$ cat config.mk
export PLATFORM = ihp-sg13g2
export DESIGN_NAME = pwm_multi
export DESIGN_NICKNAME = d
export VERILOG_FILES = /design/src/rtl/pwm_multi.sv
export SDC_FILE = /design/constraint.sdc
export NUM_CORES = 1
export LEC_CHECK = 0
export ABC_AREA = 0
export BUFFER_PORTS_ARGS = -buffer_cell sg13g2_buf_2
export CORE_ASPECT_RATIO = 1.4
export CORE_MARGIN = 20
export CORE_UTILIZATION = 45
export CTS_CLUSTER_SIZE = 6
export DETAILED_ROUTE_END_ITERATION = 8
export PLACE_DENSITY_LB_ADDON = 0.1
export SETUP_SLACK_MARGIN = 0.4
export SLEW_MARGIN = 0
export SYNTH_ARGS = -nofsm -noshare
export SYNTH_HDL_FRONTEND = slang
export SYNTH_SLANG_ARGS = --single-unit
$ cat constraint.sdc
create_clock -name clk -period 2.35 [get_ports clk]
set_input_delay 0.47 -clock clk [delete_from_list [all_inputs] [get_ports clk]]
set_output_delay 0.47 -clock clk [all_outputs]
set_load 0.01 [all_outputs]
$ cat src/rtl/pwm_multi.sv
// Multi-channel PWM generator sharing one period counter; edge- or center-aligned,
// per-channel polarity, with period/duty/polarity/mode double-buffered to period boundaries.
module pwm_multi #(
  parameter int CHANNELS = 4,
  parameter int WIDTH    = 8
) (
  input  logic                      clk,
  input  logic                      rst,
  input  logic                      enable,
  input  logic [WIDTH-1:0]          period_in,
  input  logic [CHANNELS*WIDTH-1:0] duty_in,
  input  logic [CHANNELS-1:0]       polarity_in,
  input  logic                      center_in,
  input  logic                      load,
  output logic                      load_pending,
  output logic [CHANNELS-1:0]       pwm_out,
  output logic                      sync
);

  typedef enum logic {DIR_UP = 1'b0, DIR_DOWN = 1'b1} dir_e;

  localparam logic [WIDTH-1:0] ONE = {{(WIDTH-1){1'b0}}, 1'b1};

  logic [WIDTH-1:0]          cnt_q;
  dir_e                      dir_q;
  logic [WIDTH-1:0]          per_q, stg_per_q;
  logic [CHANNELS*WIDTH-1:0] duty_q, stg_duty_q;
  logic [CHANNELS-1:0]       pol_q, stg_pol_q;
  logic                      center_q, stg_center_q;
  logic                      pend_q;
  logic [CHANNELS-1:0]       pwm_q;
  logic                      sync_q;

  logic                      per_zero;
  logic                      last_up;
  logic                      boundary;
  logic                      swap;
  logic [CHANNELS-1:0]       raw;
  logic [WIDTH-1:0]          d;
  logic [WIDTH-1:0]          dmin;

  assign per_zero = (per_q == '0);
  assign last_up  = (cnt_q == per_q - ONE);
  // Stopped or zero-period: every cycle is a boundary so pending loads land at once.
  assign boundary = !enable || per_zero ||
                    (center_q ? (dir_q == DIR_DOWN && cnt_q == '0) : last_up);
  assign swap     = boundary && pend_q;

  always_comb begin
    raw  = '0;
    d    = '0;
    dmin = '0;
    for (int i = 0; i < CHANNELS; i++) begin
      d    = duty_q[i*WIDTH +: WIDTH];
      dmin = (d > per_q) ? per_q : d;
      if (!per_zero) begin
        raw[i] = center_q ? (cnt_q >= per_q - dmin) : (cnt_q < d);
      end
    end
  end

  always_ff @(posedge clk or posedge rst) begin
    if (rst) begin
      cnt_q        <= '0;
      dir_q        <= DIR_UP;
      per_q        <= '0;
      duty_q       <= '0;
      pol_q        <= '0;
      center_q     <= 1'b0;
      stg_per_q    <= '0;
      stg_duty_q   <= '0;
      stg_pol_q    <= '0;
      stg_center_q <= 1'b0;
      pend_q       <= 1'b0;
      pwm_q        <= '0;
      sync_q       <= 1'b0;
    end else begin
      // A load coinciding with a boundary is staged for the following boundary.
      if (load) begin
        stg_per_q    <= period_in;
        stg_duty_q   <= duty_in;
        stg_pol_q    <= polarity_in;
        stg_center_q <= center_in;
        pend_q       <= 1'b1;
      end else if (swap) begin
        pend_q       <= 1'b0;
      end

      if (swap) begin
        per_q    <= stg_per_q;
        duty_q   <= stg_duty_q;
        pol_q    <= stg_pol_q;
        center_q <= stg_center_q;
      end

      if (!enable) begin
        pwm_q  <= pol_q;
        sync_q <= 1'b0;
      end else begin
        pwm_q  <= raw ^ pol_q;
        sync_q <= (cnt_q == '0) && (dir_q == DIR_UP);
      end

      // Center mode holds each extreme for two cycles: the turn happens without a step.
      if (boundary) begin
        cnt_q <= '0;
        dir_q <= DIR_UP;
      end else if (center_q) begin
        if (dir_q == DIR_UP) begin
          if (last_up) dir_q <= DIR_DOWN;
          else         cnt_q <= cnt_q + ONE;
        end else begin
          cnt_q <= cnt_q - ONE;
        end
      end else begin
        cnt_q <= cnt_q + ONE;
      end
    end
  end

  assign load_pending = pend_q;
  assign pwm_out      = pwm_q;
  assign sync         = sync_q;

endmodule
* After elaboration in Yosys (flattened, before gate mapping) *
Cells that the tools add are included.

word-level totals
  register bits = 105
  output and inout bits = 6

operators by class
  add/sub/neg operators = 7
  $lt $le $gt $ge = 12
  eq/ne operators = 2
  mux-type cells = 25
  bitwise logic cells = 2
  reduce and logical (&&, ||, !) cells = 10

operators by type and width
  operator               number
  $mux W8                8
  $ge A8 B8 Y1           4
  $gt A8 B8 Y1           4
  $lt A8 B8 Y1           4
  $sub A8 B8 Y8          4
  $logic_not A8 Y1       2
  $mux W1                16
  $sub A8 B1 Y8 const B  2
  $add A8 B1 Y8 const B  1
  $eq A8 B8 Y1           1
  $mux W4                1
  $ne A4 B3 Y1 const B   1
  $reduce_bool A2 Y1     2
  $xor A4 B4 Y4          1
  $logic_and A1 B1 Y1    3
  $logic_or A1 B1 Y1     2
  $logic_not A1 Y1       1
  $not A1 Y1             1

* Depth between registers and ports, before layout *
Gate-level depths: netlist of run 1.

  word-level depth = 8
  depth in mapped cells = 15
  mapped depth without buffers = 12

* Worst setup path before layout of run 1 *
OpenSTA, ideal clock, no wires.

  path kind = register -> register
  start point = register per_q[1]
  end point = register pwm_q[1] (netlist: pwm_out[1])
  setup time = 0.122 ns
  data arrival time = 1.703 ns
  required time = 2.228 ns
  path slack = 0.525 ns
  stages on the path, launching flop included = 15
  path buffers = 2
  period minus slack after synthesis = 1.825 ns
  path through = dfrbpq_1 > buf_16 > buf_16 > xor2_1 > or4_1 > a21oi_2 > nor3_2 > o21ai_1 > a21oi_2 > or4_1 > o21ai_1 > a21oi_2 > a221oi_1 > a21oi_1 > xnor2_1

on the way
  word-level cells in the longest chain between the ends = 8

ends and longest elaborated chain
  what                    RTL line  text
  from (decl)             26        logic [WIDTH-1:0] per_q, stg_per_q;
  from (signal assigned)  90        per_q <= stg_per_q;
  $gt A8 B8 Y1            55        dmin = (d > per_q) ? per_q : d;
  $mux W8                 55
  $sub A8 B8 Y8           57        raw[i] = center_q ? (cnt_q >= per_q - dmin) : (cnt_q < d);
  $ge A8 B8 Y1            57
  $mux W1                 57
  $mux W1 *               56        if (!per_zero) begin
  $xor A4 B4 Y4 *         100       pwm_q <= raw ^ pol_q;
  $mux W4 *               96        if (!enable) begin
  to (signal assigned)    97        pwm_q <= pol_q;
  to (signal assigned)    100
  to (decl)               31        logic [CHANNELS-1:0] pwm_q;

Every way passes the cells marked *; elsewhere a longest branch is shown, timed or not.
A chain may end at the register's enable or synchronous reset.

* Final worst setup path of run 1 *
  start point = register duty_q[17]
  end point = register pwm_q[2] (netlist: pwm_out[2])

on the way
  word-level cells in the longest chain between the ends = 8

ends and longest elaborated chain
  what                    RTL line  text
  from (decl)             27        logic [CHANNELS*WIDTH-1:0] duty_q, stg_duty_q;
  from (signal assigned)  91        duty_q <= stg_duty_q;
  $gt A8 B8 Y1            55
  $mux W8                 55
  $sub A8 B8 Y8           57
  $ge A8 B8 Y1            57
  $mux W1 *               57
  $mux W1 *               56
  $xor A4 B4 Y4 *         100
  $mux W4 *               96

Marks and branches as above.

==> flow_metrics.env, run 1 <==
export IMPL_start_util_pct=46.26
export IMPL_path_clk_slew_ns=0.03
export IMPL_vias_per_cell=6.746
export IMPL_violations="max-fanout violations"
export IMPL_syn_nets=903
export IMPL_drive_gt1_share_pct=17.15
export IMPL_synthFlopType="dfrbpq_1"
export IMPL_yosysUniqueCellTypes=39
export IMPL_worst_pin_slew_ns=0.2744
export IMPL_critical_path_top_delay_family="compound AO/OA/AOI/OAI gates"
export IMPL_gp_congestion=0.4899
export IMPL_tap_cells=0
export IMPL_grtUsageTotal_pct=8.168
export IMPL_grt_ovfl_total=0
export IMPL_die_h_um=245.5
export IMPL_crit_path_end_kind="register"
export IMPL_vias=6726
export IMPL_n_fill_cell=1686
export IMPL_worstSetupPathType="register to register"
export IMPL_synth_comb_area_leader="simple AND/OR/NAND/NOR gates"
export IMPL_dr_pass1_iters=5
export IMPL_grt_pass1_wl_um=43290
export IMPL_cpPeakStageDelay_ns=0.25
export IMPL_worstSetupStartpointType="register"
export IMPL_wl_per_cell_um=27.98
export IMPL_power_density_nw_per_um2=453.0
export IMPL_drt_metal2_wl_um=14810
export IMPL_core_um2=29330
export IMPL_cts_htree_levels=4
export IMPL_metal2_usage_pct=21.07
export IMPL_grt_pass1_vias=6489
export IMPL_io_pins=55
export IMPL_wl_metal3_um=11440
export IMPL_route_metal4_wl_um=1646
export IMPL_cts_hold_buf=0
export IMPL_postSynthCellCount=854
export IMPL_critPathBufInv=1
export IMPL_tritoncts="done"
export IMPL_die_w_um=186.8
export IMPL_port_buffers=54
export IMPL_critPathArrivalTime_ns=2.32
export IMPL_clk_latency_ns=0.30
export IMPL_antenna_found_initial=0
export IMPL_dp_cells=924
export IMPL_min_path_type="register to register"
export IMPL_final_min_clock_period_ns=2.148
export IMPL_num_rows=53
export IMPL_avgSynthCellArea_um2=15.89
export IMPL_maxSlewViolCount=0
export IMPL_dieArea_um2=45840
export IMPL_critPathSlowestCell="dfrbpq_1"
export IMPL_rsz0062_at_grt="true"
export IMPL_cp_max_fo=6
export IMPL_nets=1041
export IMPL_remaining_drc_errors=0
export IMPL_synth_compound_area_share_pct=15.88
export IMPL_numCtsBuffers=17
export IMPL_cp_required_ns=2.52
export IMPL_synth_seq_area_share_pct=37.91
export IMPL_seqCellArea_um2=5166
export IMPL_vdd_ir_drop_max_mv=22.43
export IMPL_skew_ns=0.005901
export IMPL_drt_total_wl_um=27900
export IMPL_place_hpwl_um=21580
export IMPL_crit_top_cell="o21ai_1"
export IMPL_grt_use_metal3_pct=12.28
export IMPL_outcome="finished, violations left"
export IMPL_yosysWarningCount=1
export IMPL_p_leak_nw=965.1
export IMPL_drv_fanout=1
export IMPL_fin_crit_sh_pct=91.42
export IMPL_cts_sinks=105
export IMPL_clock_path_buffers=2
export IMPL_drv_cap=0
export IMPL_syn_cell_area_um2=13570
export IMPL_setup_tns_ns=0
export IMPL_drtIter0Drc=380
export IMPL_synthXorXnorAreaFrac_pct=4.493
export IMPL_ant_nets=0
export IMPL_setup_viol=0
export IMPL_stdcell_count=997
export IMPL_hold_viol=0
export IMPL_final_core_util_pct=52.74
export IMPL_synth_simple_gate_area_share_pct=19.83
export IMPL_path_cells="nor2b_2, o21ai_1, a221oi_1, buf_2, and4_1, or3_1, mux2_1, o21ai_1, nand3_1, a21oi_1, o21ai_1, o21ai_1, xor2_1"
export IMPL_grt_busiest_layer="Metal2"
export IMPL_synth_seq_cells=105
export IMPL_diodes=0
export IMPL_clockRootBuffer="buf_8"
export IMPL_metal4_usage_pct=0.1233
export IMPL_fmax_mhz=465.5
export IMPL_area_growth_pct=14.00
export IMPL_synth_mux_area_share_pct=13.11
export IMPL_grt_start_max_net_pins=17
export IMPL_relSlewSlack_pct=89.05
export IMPL_multiInputGateArea_um2=7347
-- per-stage QoR --
step,power (mW),setup WS (ns),hold slack [ns],instance area (um2)
floorplan,4.790,0.5252,0.2559,13570
global placement,5.089,0.06013,0.2752,13760
detailed placement,5.153,0.009707,0.2782,13760
CTS,6.891,0.2111,0.2784,14920
global route,7.377,0.1023,0.2989,15470
finish,7.007,0.2017,0.2783,15470
-- final cells by class --
cell class,instances,share of cell area (%)
clock inverter,7,0.2463
multi-input combinational,640,47.50
sequential,105,33.40
timing repair buffer,195,12.76
inverter,33,1.255
clock buffer,17,4.845
-- worst reg2reg max path: stages (launching register included) --
cell	delay (ns)
dfrbpq_1	0.25
nor2b_2	0.16
o21ai_1	0.11
a221oi_1	0.16
buf_2	0.12
and4_1	0.18
or3_1	0.14
mux2_1	0.18
o21ai_1	0.05
nand3_1	0.15
a21oi_1	0.10
o21ai_1	0.09
o21ai_1	0.20
xor2_1	0.14
-- report_power, final --
part | total (mW) | switching [mW] | internal [mW]
clock | 1.59 | 0.559 | 1.03
combinational | 2.42 | 1.28 | 1.15
sequential | 3.00 | 0.220 | 2.78
-- registers in the layout, summed over array words and instances, names as in the netlist --
signal,count
center_q,1
stg_pol_q,4
pwm_out,4
dir_q,1
duty_q,32
stg_center_q,1
per_q,8
pol_q,4
load_pending,1
cnt_q,8
sync,1
stg_per_q,8
stg_duty_q,32
-- layer usage --
layer,up-vias,share of wire (%)
Metal5,-,0
Metal4,0,5.9
Metal3,255,41
Metal2,3104,53
Metal1,3367,-
-- cell usage after synthesis, types with 20 or more instances --
cell	instances	share of area (%)
a21oi_1	41	2.7
mux2_1	98	13
buf_1	36	1.9
nor2_1	59	3.2
inv_1	30	1.2
dfrbpq_1	105	38
nand2b_1	37	2.5
o21ai_1	89	6.0
nor3_1	23	1.5
a221oi_1	32	3.4
xnor2_1	27	2.9
nand2_1	59	3.2
a21o_1	20	1.9
nor2b_1	27	1.8
-- layout by cell type, fill, tap and decap left out, types with 8 or more instances in the layout --
master,synthesis,layout
or2_1,8,8
inv_1,30,34
nor2_1,59,55
and2_1,14,14
nand2b_1,37,36
nor2b_2,4,8
mux2_1,98,98
a21oi_1,41,41
a21o_1,20,19
nor4_1,14,10
dfrbpq_2,0,12
buf_16,6,21
buf_2,19,70
a221oi_1,32,32
nand3_1,12,12
buf_8,9,14
nand2_1,59,56
xnor2_1,27,27
xor2_1,15,15
nor3_1,23,20
nor2b_1,27,23
buf_1,36,103
nand4_1,9,9
a22oi_1,13,13
o21ai_1,89,89
dfrbpq_1,105,93
-- timing repair --
action | in CTS | in global routing
endpoints found under the hold margin | 0 | 0
setup buffers | 27 | 22
gates resized for setup | 35 | 50
setup endpoints to repair | 50 | 53
pin swaps | 33 | 46
-- final timing paths --
| path | from | slack (ns) | endpoint | cells after the start |
|---|---|---|---|---|
| min | pol_q[0]$_DFFE_PP0P_ | 0.28 | pwm_out[0]$_DFF_PP0_ | 1 |
| max | duty_q[17]$_DFFE_PP0P_ | 0.20 | pwm_out[2]$_DFF_PP0_ | 13 |
| max in group asynchronous | rst | 1.29 | pol_q[0]$_DFFE_PP0P_ | 5 |
| min in group asynchronous | rst | 0.60 | stg_duty_q[4]$_DFFE_PP0P_ | 3 |
| min reg2reg | pol_q[0]$_DFFE_PP0P_ | 0.28 | pwm_out[0]$_DFF_PP0_ | 1 |
| max reg2reg | duty_q[17]$_DFFE_PP0P_ | 0.20 | pwm_out[2]$_DFF_PP0_ | 13 |
-- cells by family (layout without fill, tap and decap cells) --
group                  after synthesis  in the layout
multiplexers                        98             98
AO/OA/AOI/OAI                      203            203
buffers and inverters              109            252
AND/OR/NAND/NOR                    297            297
flip-flops                         105            105
XOR/XNOR                            42             42
Note: power is estimated with default switching activity, not from simulation.
==> inputs of run 2 (changes only) <==
==> constraint.sdc (replaced) <==
create_clock -name clk -period 2.35 [get_ports clk]
set_input_delay 0.1175 -clock clk [delete_from_list [all_inputs] [get_ports clk]]
set_output_delay 0.1175 -clock clk [all_outputs]
set_load 0.01 [all_outputs]
==> flow_metrics.env, run 2 (synthesis results as in run 1) <==
export IMPL_metal2_usage_pct=20.38
export IMPL_setup_viol=0
export IMPL_dr_pass1_iters=5
export IMPL_grt_start_max_net_pins=17
export IMPL_relSlewSlack_pct=88.16
export IMPL_reg2reg_depth=17
export IMPL_rsz0062_at_grt="true"
export IMPL_vdd_ir_drop_max_mv=12.07
export IMPL_drv_fanout=1
export IMPL_worstHoldEndpoint="stg_duty_q[26]$_DFFE_PP0P_"
export IMPL_hold_viol=0
export IMPL_drtIter0Drc=323
export IMPL_grt_pass1_wl_um=43300
export IMPL_numCtsBuffers=17
export IMPL_ant_nets=0
export IMPL_tap_cells=0
export IMPL_min_from="duty_in[26]"
export IMPL_final_core_util_pct=55.50
export IMPL_die_w_um=186.8
export IMPL_layout_common_cells="buf_1 (113), mux2_1 (98), dfrbpq_1 (94)"
export IMPL_rrSetupSlack_ns=0.25
export IMPL_diodes=0
export IMPL_r2r_end="pwm_out[3]$_DFF_PP0_"
export IMPL_cts_htree_levels=4
export IMPL_port_buffers=54
export IMPL_vias=6820
export IMPL_antenna_found_initial=0
export IMPL_multiInputGateArea_um2=7303
export IMPL_clk_latency_ns=0.30
export IMPL_nets=1098
export IMPL_gp_congestion=0.4903
export IMPL_die_h_um=245.5
export IMPL_violations="max-fanout violations"
export IMPL_place_hpwl_um=21230
export IMPL_min_path_cells=2
export IMPL_final_min_clock_period_ns=2.096
export IMPL_grt_use_metal3_pct=12.52
export IMPL_path_clk_slew_ns=0.03
export IMPL_vias_per_cell=6.471
export IMPL_n_fill_cell=1590
export IMPL_worst_pin_slew_ns=0.2969
export IMPL_outcome="finished, violations left"
export IMPL_skew_ns=0.009333
export IMPL_grtUsageTotal_pct=8.087
export IMPL_core_um2=29330
export IMPL_maxSlewViolCount=0
export IMPL_drv_cap=0
export IMPL_start_util_pct=46.26
export IMPL_worstSetupStartpointType="register"
export IMPL_cts_sinks=105
export IMPL_clock_path_buffers=2
export IMPL_critPathArrivalTime_ns=2.28
export IMPL_worstSetupPathType="register to register"
export IMPL_grt_ovfl_total=0
export IMPL_r2r_start="per_q[1]$_DFFE_PP0P_"
export IMPL_dp_cells=922
export IMPL_final_common_cell="buf_1"
export IMPL_crit_path_end_kind="register"
export IMPL_reg_top3="duty_q x32, stg_duty_q x32"
export IMPL_min_path_type="input port to register"
export IMPL_clockRootBuffer="buf_8"
export IMPL_grt_pass1_vias=6687
export IMPL_tritoncts="done"
export IMPL_remaining_drc_errors=0
export IMPL_fmax_mhz=477.0
export IMPL_num_rows=53
export IMPL_io_pins=55
export IMPL_dieArea_um2=45840
export IMPL_grt_busiest_layer="Metal2"
export IMPL_p_leak_nw=939.3
export IMPL_drive_gt1_share_pct=15.56
export IMPL_wl_per_cell_um=26.21
export IMPL_metal4_usage_pct=0.1518
export IMPL_seqCellArea_um2=5164
export IMPL_drt_total_wl_um=27620
export IMPL_stdcell_count=1054
export IMPL_cp_max_fo=5
export IMPL_setup_tns_ns=0
export IMPL_power_density_nw_per_um2=437.1
export IMPL_area_growth_pct=19.97
export IMPL_cp_required_ns=2.54
export IMPL_fin_crit_sh_pct=89.20
run 2: stage by stage:
stage	hold WS, ns	setup slack (ns)	power [mW]	area, um2
after floorplan	0.2467	0.5252	4.790	13570
after global placement	0.2729	0.04571	5.080	13740
after detailed placement	0.2709	0.009186	5.140	13740
after CTS	0.0006236	0.1907	6.974	15520
after global routing	0.005362	0.1028	7.502	16280
final	0.01570	0.2538	7.114	16280
run 2: layout make-up:
| cell class | count | area share, % |
|---|---|---|
| Clock buffer | 17 | 4.604 |
| Clock inverter | 7 | 0.2341 |
| Inverter | 33 | 1.148 |
| Multi-Input combinational cell | 640 | 44.87 |
| Sequential cell | 105 | 31.72 |
| Timing Repair Buffer | 252 | 17.42 |
run 2: critical path, cell delays in order, from the launching register on:
cell and delay (ns):
dfrbpq_2 0.20, buf_8 0.09, buf_8 0.07, buf_16 0.07
buf_16 0.07, nand2b_1 0.09, a21o_1 0.15, a21oi_2 0.13
a21oi_2 0.13, buf_1 0.10, nor2_1 0.08, xnor2_1 0.09
o21ai_1 0.14, a21o_1 0.14, a221oi_1 0.07, nor3_1 0.14
mux2_1 0.19, nand2_1 0.03
run 2: how the worst max path moves through the flow:
stage	depth (start not counted)	start	slack, ns	to
detailed placement	12	per_q[4]$_DFFE_PP0P_	0.009	pwm_out[2]$_DFF_PP0_
CTS	14	per_q[1]$_DFFE_PP0P_	0.19	pwm_out[2]$_DFF_PP0_
global route	17	per_q[1]$_DFFE_PP0P_	0.10	pwm_out[0]$_DFF_PP0_
global placement	12	per_q[4]$_DFFE_PP0P_	0.05	pwm_out[2]$_DFF_PP0_
floorplan	14	per_q[1]$_DFFE_PP0P_	0.53	pwm_out[1]$_DFF_PP0_
finish	17	per_q[1]$_DFFE_PP0P_	0.25	pwm_out[3]$_DFF_PP0_
run 2: what timing repair did:
| action | CTS | global route |
|---|---|---|
| setup buffers | 40 | 26 |
| setup endpoints to repair | 52 | 50 |
| hold endpoints to repair | 26 | 16 |
| hold buffers | 26 | 16 |
| pin swaps | 43 | 46 |
| resized for setup | 45 | 35 |
run 2: metal layers:
metal	vias to the layer above	wire, um
Metal3	251	11470
Metal1	3473	-
Metal5	-	2
Metal4	2	1515
Metal2	3094	14640
run 2: power by group:
group	total [mW]	internal, mW	switching (mW)
clock network	1.58	1.03	0.553
logic	2.54	1.25	1.30
registers	2.99	2.77	0.214
total	7.11	5.05	2.06
==> inputs of run 3 (changes only) <==
Settings changed: HOLD_SLACK_MARGIN set to 0.05.
==> flow_metrics.env, run 3 (synthesis results as in run 1) <==
export IMPL_grt_ovfl_total=0
export IMPL_grt_pass1_vias=6735
export IMPL_vias_per_cell=6.452
export IMPL_outcome="finished, violations left"
export IMPL_r2r_end="pwm_out[3]$_DFF_PP0_"
export IMPL_drt_total_wl_um=27580
export IMPL_drv_cap=0
export IMPL_critPathSlowestCell="dfrbpq_2"
export IMPL_dr_pass1_iters=5
export IMPL_final_min_clock_period_ns=2.101
export IMPL_tap_cells=0
export IMPL_min_path_type="input port to register"
export IMPL_clk_latency_ns=0.30
export IMPL_vias=6833
export IMPL_vdd_ir_drop_max_mv=12.09
export IMPL_fin_crit_sh_pct=89.39
export IMPL_skew_ns=0.009859
export IMPL_die_w_um=186.8
export IMPL_crit_path_end_kind="register"
export IMPL_cts_htree_levels=4
export IMPL_port_buffers=54
export IMPL_io_pins=55
export IMPL_rsz0062_at_grt="true"
export IMPL_fmax_mhz=476.0
export IMPL_remaining_drc_errors=0
export IMPL_setup_tns_ns=0
export IMPL_tritoncts="done"
export IMPL_r2r_start="per_q[1]$_DFFE_PP0P_"
export IMPL_reg_top3="duty_q x32, stg_duty_q x32"
export IMPL_setup_viol=0
export IMPL_clockRootBuffer="buf_8"
export IMPL_worstHoldEndpoint="stg_duty_q[7]$_DFFE_PP0P_"
export IMPL_numCtsBuffers=17
export IMPL_nets=1103
export IMPL_path_cells="buf_8, buf_8, buf_16, buf_16, nand2b_1, a21o_1, a21oi_2, a21oi_2, buf_1, nor2_1, xnor2_1, o21ai_1, a21o_1, a221oi_1, nor3_1, mux2_1, nand2_1"
export IMPL_worstSetupStartpointType="register"
export IMPL_worst_pin_slew_ns=0.2947
export IMPL_drive_gt1_share_pct=15.49
export IMPL_grt_pass1_wl_um=43440
export IMPL_rrSetupSlack_ns=0.25
export IMPL_cts_sinks=105
export IMPL_relSlewSlack_pct=88.25
export IMPL_critPathArrivalTime_ns=2.29
export IMPL_drv_fanout=1
export IMPL_reg2reg_depth=17
export IMPL_cp_required_ns=2.54
export IMPL_n_fill_cell=1583
export IMPL_grt_start_max_net_pins=17
export IMPL_place_hpwl_um=21230
export IMPL_maxSlewViolCount=0
export IMPL_antenna_found_initial=0
export IMPL_final_common_cell="buf_1"
export IMPL_min_path_cells=2
export IMPL_ant_nets=0
export IMPL_cpPeakStageDelay_ns=0.20
export IMPL_hold_viol=0
export IMPL_clock_path_buffers=2
export IMPL_num_rows=53
export IMPL_diodes=0
export IMPL_dieArea_um2=45840
export IMPL_grtUsageTotal_pct=8.095
export IMPL_final_core_util_pct=55.77
export IMPL_path_clk_slew_ns=0.03
export IMPL_wl_per_cell_um=26.04
export IMPL_layout_common_cells="buf_1 (113), mux2_1 (98), dfrbpq_1 (94)"
export IMPL_min_from="load"
export IMPL_violations="max-fanout violations"
export IMPL_start_util_pct=46.26
export IMPL_drtIter0Drc=339
export IMPL_gp_congestion=0.4903
export IMPL_worstSetupPathType="register to register"
export IMPL_cp_max_fo=5
export IMPL_power_density_nw_per_um2=434.9
export IMPL_area_growth_pct=20.57
export IMPL_p_leak_nw=936.2
export IMPL_core_um2=29330
export IMPL_die_h_um=245.5
## run 3: layer usage
metal / GRT usage (%) / share of wire (%) / vias to the layer above / wire length, um
Metal1: - / - / 3484 / -
Metal2: 20.51 / 53 / 3130 / 14720
Metal3: 12.45 / 42 / 215 / 11460
Metal4: 0.1518 / 5.0 / 4 / 1387
Metal5: 0 / 0.044 / - / 12
## run 3: final cells by class
cell class	instances	area, um2	share of cell area [%]
inverters	33	186.9	1.142
clock inverters	7	38.10	0.2329
flip-flops and latches	105	5164	31.57
clock buffers	17	749.3	4.581
multi-input cells	640	7303	44.64
repair buffers	257	2918	17.84
## run 3: critical path, delay by kind of cell (launching register included)
family                 cells  cell delay [ns]
buffers and inverters      5             0.40
multiplexers               1             0.19
XOR/XNOR                   1             0.09
AO/OA/AOI/OAI              6             0.76
AND/OR/NAND/NOR            4             0.35
flip-flops                 1             0.20
## run 3: per-stage QoR
stage	instances	worst slack, ns	power (mW)	area [um2]	hold WS [ns]
2_1_floorplan	854	0.5252	4.790	13570	0.2467
5_1_grt	1059	0.1028	7.508	16360	0.06872
6_report	1059	0.2493	7.115	16360	0.09612
3_3_place_gp	922	0.04571	5.080	13740	0.2729
4_1_cts	1033	0.1907	6.995	15870	0.06421
3_5_place_dp	922	0.009186	5.140	13740	0.2709
## run 3: worst max path at each step
stage / from / end / slack (ns) / depth (start not counted)
floorplan: per_q[1]$_DFFE_PP0P_ / pwm_out[1]$_DFF_PP0_ / 0.53 / 14
global placement: per_q[4]$_DFFE_PP0P_ / pwm_out[2]$_DFF_PP0_ / 0.05 / 12
detailed placement: per_q[4]$_DFFE_PP0P_ / pwm_out[2]$_DFF_PP0_ / 0.009 / 12
CTS: per_q[1]$_DFFE_PP0P_ / pwm_out[2]$_DFF_PP0_ / 0.19 / 14
global route: per_q[1]$_DFFE_PP0P_ / pwm_out[0]$_DFF_PP0_ / 0.10 / 17
finish: per_q[1]$_DFFE_PP0P_ / pwm_out[3]$_DFF_PP0_ / 0.25 / 17
## run 3: report_power, final
group | internal [mW] | switching (mW)
logic | 1.25 | 1.29
clock network | 1.03 | 0.552
registers | 2.77 | 0.214
total | 5.06 | 2.06
## run 3: repair_timing
item,in CTS,in global routing
hold buffers,47,0
pin swaps,43,46
setup buffers,40,26
resized for setup,45,35
hold endpoints to repair,49,0
setup endpoints to repair,52,50
